$ cat src/rtl/hvac_pkg.sv
// ---------------------------------------------------------------------------
// hvac_pkg : shared state encoding and default timing constants for the
//            HVAC relay sequencer.
// Revision : 1.0
// ---------------------------------------------------------------------------
`default_nettype none

package hvac_pkg;

  typedef enum logic [1:0] {
    IDLE = 2'b00,
    HEAT = 2'b01,
    COOL = 2'b10
  } hvac_state_e;

  localparam int DEF_CNT_W   = 8;
  localparam int DEF_MIN_ON  = 30;
  localparam int DEF_MIN_OFF = 60;

endpackage

`default_nettype wire

$ cat src/rtl/tick_timer.sv
// ---------------------------------------------------------------------------
// tick_timer : saturating tick counter; clear has priority over enable.
// Revision   : 1.0
// ---------------------------------------------------------------------------
`default_nettype none

module tick_timer #(
  parameter int CNT_W = 8
) (
  input  logic             clk,
  input  logic             rst_n,
  input  logic             clr_i,
  input  logic             en_i,
  output logic [CNT_W-1:0] count_o
);

  localparam logic [CNT_W-1:0] C_MAX = '1;

  logic [CNT_W-1:0] count_q;
  logic [CNT_W-1:0] count_d;

  always_comb begin
    count_d = count_q;
    if (clr_i) begin
      count_d = '0;
    end else if (en_i && (count_q != C_MAX)) begin
      count_d = count_q + 1'b1;
    end
  end

  always_ff @(posedge clk or negedge rst_n) begin
    if (!rst_n) begin
      count_q <= '0;
    end else begin
      count_q <= count_d;
    end
  end

  assign count_o = count_q;

endmodule

`default_nettype wire

$ cat src/rtl/hvac_relay_ctrl.sv
// ---------------------------------------------------------------------------
// hvac_relay_ctrl : heater/cooler relay sequencer enforcing minimum on-time,
//                   minimum off-time and mutual exclusion.
// Revision        : 1.0
// ---------------------------------------------------------------------------
`default_nettype none

module hvac_relay_ctrl
  import hvac_pkg::*;
#(
  parameter int CNT_W   = DEF_CNT_W,
  parameter int MIN_ON  = DEF_MIN_ON,
  parameter int MIN_OFF = DEF_MIN_OFF
) (
  input  logic       clk,
  input  logic       rst_n,
  input  logic       tick,
  input  logic       Hon,
  input  logic       Con,
  output logic       heat_out,
  output logic       cool_out,
  output logic       fault,
  output logic [1:0] state
);

  localparam logic [CNT_W-1:0] C_MIN_ON  = CNT_W'(MIN_ON);
  localparam logic [CNT_W-1:0] C_MIN_OFF = CNT_W'(MIN_OFF);

  hvac_state_e      state_q;
  hvac_state_e      state_d;
  logic             fault_q;
  logic [CNT_W-1:0] timer_q;
  logic             heat_dem;
  logic             cool_dem;
  logic             state_chg;

  // Simultaneous demands cancel out rather than picking a winner.
  assign heat_dem  = Hon & ~Con;
  assign cool_dem  = Con & ~Hon;
  assign state_chg = (state_d != state_q);

  always_comb begin
    state_d = state_q;
    case (state_q)
      IDLE: begin
        if (heat_dem && (timer_q >= C_MIN_OFF)) begin
          state_d = HEAT;
        end else if (cool_dem && (timer_q >= C_MIN_OFF)) begin
          state_d = COOL;
        end
      end
      HEAT: begin
        if (!heat_dem && (timer_q >= C_MIN_ON)) begin
          state_d = IDLE;
        end
      end
      COOL: begin
        if (!cool_dem && (timer_q >= C_MIN_ON)) begin
          state_d = IDLE;
        end
      end
      default: state_d = IDLE;
    endcase
  end

  always_ff @(posedge clk or negedge rst_n) begin
    if (!rst_n) begin
      state_q <= IDLE;
      fault_q <= 1'b0;
    end else begin
      state_q <= state_d;
      fault_q <= Hon & Con;
    end
  end

  // Timer restarts on every state change so each dwell is measured afresh.
  tick_timer #(
    .CNT_W (CNT_W)
  ) u_tick_timer (
    .clk     (clk),
    .rst_n   (rst_n),
    .clr_i   (state_chg),
    .en_i    (tick),
    .count_o (timer_q)
  );

  assign heat_out = (state_q == HEAT);
  assign cool_out = (state_q == COOL);
  assign fault    = fault_q;
  assign state    = state_q;

endmodule

`default_nettype wire

$ cat config.mk
export PLATFORM = asap7
export DESIGN_NAME = hvac_relay_ctrl
export DESIGN_NICKNAME = d
export VERILOG_FILES = /design/src/rtl/hvac_pkg.sv /design/src/rtl/tick_timer.sv /design/src/rtl/hvac_relay_ctrl.sv
export SDC_FILE = /design/constraint.sdc
export NUM_CORES = 1
export LEC_CHECK = 0
export ABC_AREA = 0
export ABC_CLOCK_PERIOD_IN_PS = 230
export BUFFER_PORTS_ARGS = -buffer_cell BUFx4_ASAP7_75t_R
export CORE_MARGIN = 0.5
export CORE_UTILIZATION = 44
export CORNER = TC
export DETAILED_ROUTE_END_ITERATION = 8
export PLACE_DENSITY = 0.79
export SYNTH_ARGS = -nofsm -noshare
export SYNTH_HDL_FRONTEND = slang
export SYNTH_SLANG_ARGS = --single-unit
$ cat constraint.sdc
# times in ps, capacitances in fF
create_clock -name clk -period 230 [get_ports clk]
set_input_delay 23 -clock clk [delete_from_list [all_inputs] [get_ports clk]]
set_output_delay 23 -clock clk [all_outputs]
set_load 0.5 [all_outputs]
==> impl_metrics.toml <==
[run_status]
outcome = "complete, but fails checks"
failing_checks = "setup timing"

[die]
coreArea_um2 = 21.6
design.portCount = 10
die-height_um = 5.76
initial_utilization_pct = 46.2
dieArea_um2 = 33.1
fp_rows = 17
die-width_um = 5.76

[detailed_routing]
detailroute.via_count = 864
vias_per_cell = 5.92
antenna_violating_nets_post_route = 0
detail_route.iter0.violations = 13
drc = 0
postRouteWirelength_um = 195
first_drt_pass_iteration_count = 2
route.detailed.wl_per_inst_um = 1.34

[finish]
multi_input_comb_area_um2 = 5.38
area_delta_synth_final_pct = 43.0
antenna_cells = 0
ratio_of_cells_with_drive_above_1_in_the_final_layout_pct = 47.3
nets = 118
regArea_um2 = 4.17
post-route-cell-area_um2 = 14.2
count_of_fill_cells_added_during_filler_insertion = 106

[critical_path]
worstPathRequired_ps = 254
critical_path.endpoint_type = "flop"
critical-path-max-stage-delay_ps = 66
cp_cell_sequence = "BUFx3, AND3x4, AO221x1, AND4x2, OA211x2"
timing.critical_path.buf_inv = 1
worst_ep_arrival_time_ps = 261
worstSetupStartpointType = "flop"
cp_max_fo = 8
start_to_end_type_of_the_worst_setup_path = "flop to flop"
worst_path_max_delay_cell = "DFFASRHQNx1_ASAP7_75t_R"
worst_path_dominant_cell_family = "simple AND/OR/NAND/NOR gates"

[yosys]
synth_commonest_cells = "DFFASRHQNx1_ASAP7_75t_R (11), INVx1_ASAP7_75t_R (11), OA211x2_ASAP7_75t_R (7), AND2x2_ASAP7_75t_R (6), NAND2x1_ASAP7_75t_R (5)"
largest_area_contributor_in_the_netlist = "DFFASRHQNx1_ASAP7_75t_R"
post-synth-top-area-fraction_pct = 41.9
sequential_share_of_the_synthesized_area_pct = 41.9
yosys_register_bits = 11
synth_ff_type = "DFFASRHQNx1_ASAP7_75t_R"
asyncSetResetFlopFracSynth_pct = 100
synth.lib_cells_used.distinct = 24
postSynthAreaPerCell_um2 = 0.138
syn-cell-area_um2 = 9.96
synth.yosys.warnings = 1
netlist_instances = 72
synthTopCellsByArea = "DFFASRHQNx1_ASAP7_75t_R (42%), OA211x2_ASAP7_75t_R (8.2%), AND2x2_ASAP7_75t_R (5.3%)"

[power]
p_leak_nw = 11.8
vdd_drop_max_v = 0.00845
power.density_mw_per_mm2 = 22600

[placed_design]
place.detailed.hpwl_um = 152
port_buffers = 9
detailed_place.area_um2 = 13.7
dpl_worst_slack_ps = -9.16
gpl.final_weighted_congestion = 0.484

[cts]
tritoncts.num_buffers = 3
numClockSinks = 11
cts_tree = "done"
total_number_of_h_tree_levels = 1
cts_max_path_buffers = 2
worstSkewPairLatency_ps = 40
clock_transition_at_path_regs_ps = 21
clockRootBuffer = "BUFx2_ASAP7_75t_R"

[sta]
timing.final.setup_violations = 8
unrepaired_setup_endpoints_after_global_routing = "true"
final.setup_skew_ps = 2.24
final.hold.worst_slack_ps = 10.6
final-max-slew-violation-count = 0
slew_headroom_pct = 84.4
timing_worst_slew_pin_value_ps = 50.0
period_minus_slack_ps = 237
final.setup.tns_ps = -41.6
worst_slack_ps = -7.19
timing_hold_violations_final = 0
finalCritPeriodShare_pct = 103
achievable-frequency_ghz = 4.22

[global_route]
gr-usage-all-layers_pct = 8.22
pin_count_of_the_biggest_net_entering_global_routing = 12
grt_first_pass_wirelength_um = 344
number_of_global_route_vias_before_repair = 858
globalRouteOverflowTotal = 0

[hold_path]
worstHoldPathType = "input pin to flop"

[job]
drv.max_cap_violation_count = 0
## flip-flops by register name (all words and copies together) (netlist names)
register              flops
u_tick_timer.count_o      8
state                     2
fault                     1
## routing by layer
layer  track usage (%)  wire length [µm]  vias up
M1                   -                 -      331
M2                16.3                62      475
M3                17.8               107       46
M4                2.53                17       12
M5                3.52                 8        0
M6                   0                 0        0
M7                   0                 0        -
## cell families after synthesis
logic type | share of synthesized area (%)
simple gates | 26.6
other cells | 0.439
compound gates | 24.6
xor+xnor | 1.61
buf+inv | 4.83
flops | 41.9
## repair_timing
item | 4_1_cts | 5_1_grt
setup buffers | 0 | 0
hold buffers | 2 | 0
resized for setup | 1 | 1
pin swaps | 6 | 3
hold endpoints to repair | 11 | 0
setup endpoints to repair | 8 | 11
gates cloned | 0 | 0
## where the power goes
group	internal (mW)	total, mW	leakage [nW]	switching [mW]
combinational	0.109	0.185	9.68	0.0766
clock	0.0176	0.0370	0.273	0.0194
sequential	0.0807	0.100	1.80	0.0197
total	0.207	0.323	11.8	0.116
## metrics by stage
stage | cells | power, mW | utilization, %
after floorplan | 82 | 0.215 | -
after global placement | 140 | 0.278 | 63.4
after detailed placement | 140 | 0.281 | 63.4
after CTS | 146 | 0.321 | 66.0
after global routing | 146 | 0.335 | 66.1
final | 146 | 0.323 | 66.1
## worst paths after layout
check / to / slack, ps / from / depth (start not counted)
worst min register to register: state[1] / 91 / state[0] / 2
worst max register to register: u_tick_timer.count_o[0] / -7 / u_tick_timer.count_o[5] / 5
worst max-delay path: u_tick_timer.count_o[0] / -7 / u_tick_timer.count_o[5] / 5
max in group asynchronous: state[0] / 195 / rst_n / 3
min in group asynchronous: u_tick_timer.count_o[5] / 17 / rst_n / 3
worst min-delay path: fault / 11 / Hon / 2
## layout by cell type, fill, tap and decap left out, types with 2 or more instances in the layout
| master | instances |
|---|---|
| BUFx3_ASAP7_75t_R | 14 |
| DFFASRHQNx1_ASAP7_75t_R | 11 |
| TIEHIx1_ASAP7_75t_R | 11 |
| INVx1_ASAP7_75t_R | 10 |
| BUFx4_ASAP7_75t_R | 9 |
| OA211x2_ASAP7_75t_R | 7 |
| AND2x2_ASAP7_75t_R | 6 |
| BUFx2_ASAP7_75t_R | 6 |
| NAND2x1_ASAP7_75t_R | 5 |
| OR4x1_ASAP7_75t_R | 4 |
| OAI21x1_ASAP7_75t_R | 4 |
| AND3x1_ASAP7_75t_R | 3 |
| AO32x1_ASAP7_75t_R | 2 |
| OA21x2_ASAP7_75t_R | 2 |
| NOR2x1_ASAP7_75t_R | 2 |
| AO221x1_ASAP7_75t_R | 2 |
## area by class of cell
cell class,count,area share (%)
sequential,11,29.3
multi-input combinational,49,37.8
tie,11,3.38
tap,34,6.96
inverter,11,3.48
clock buffer,4,2.05
timing repair buffer,26,17.1
(Power assumes the default switching activity.)
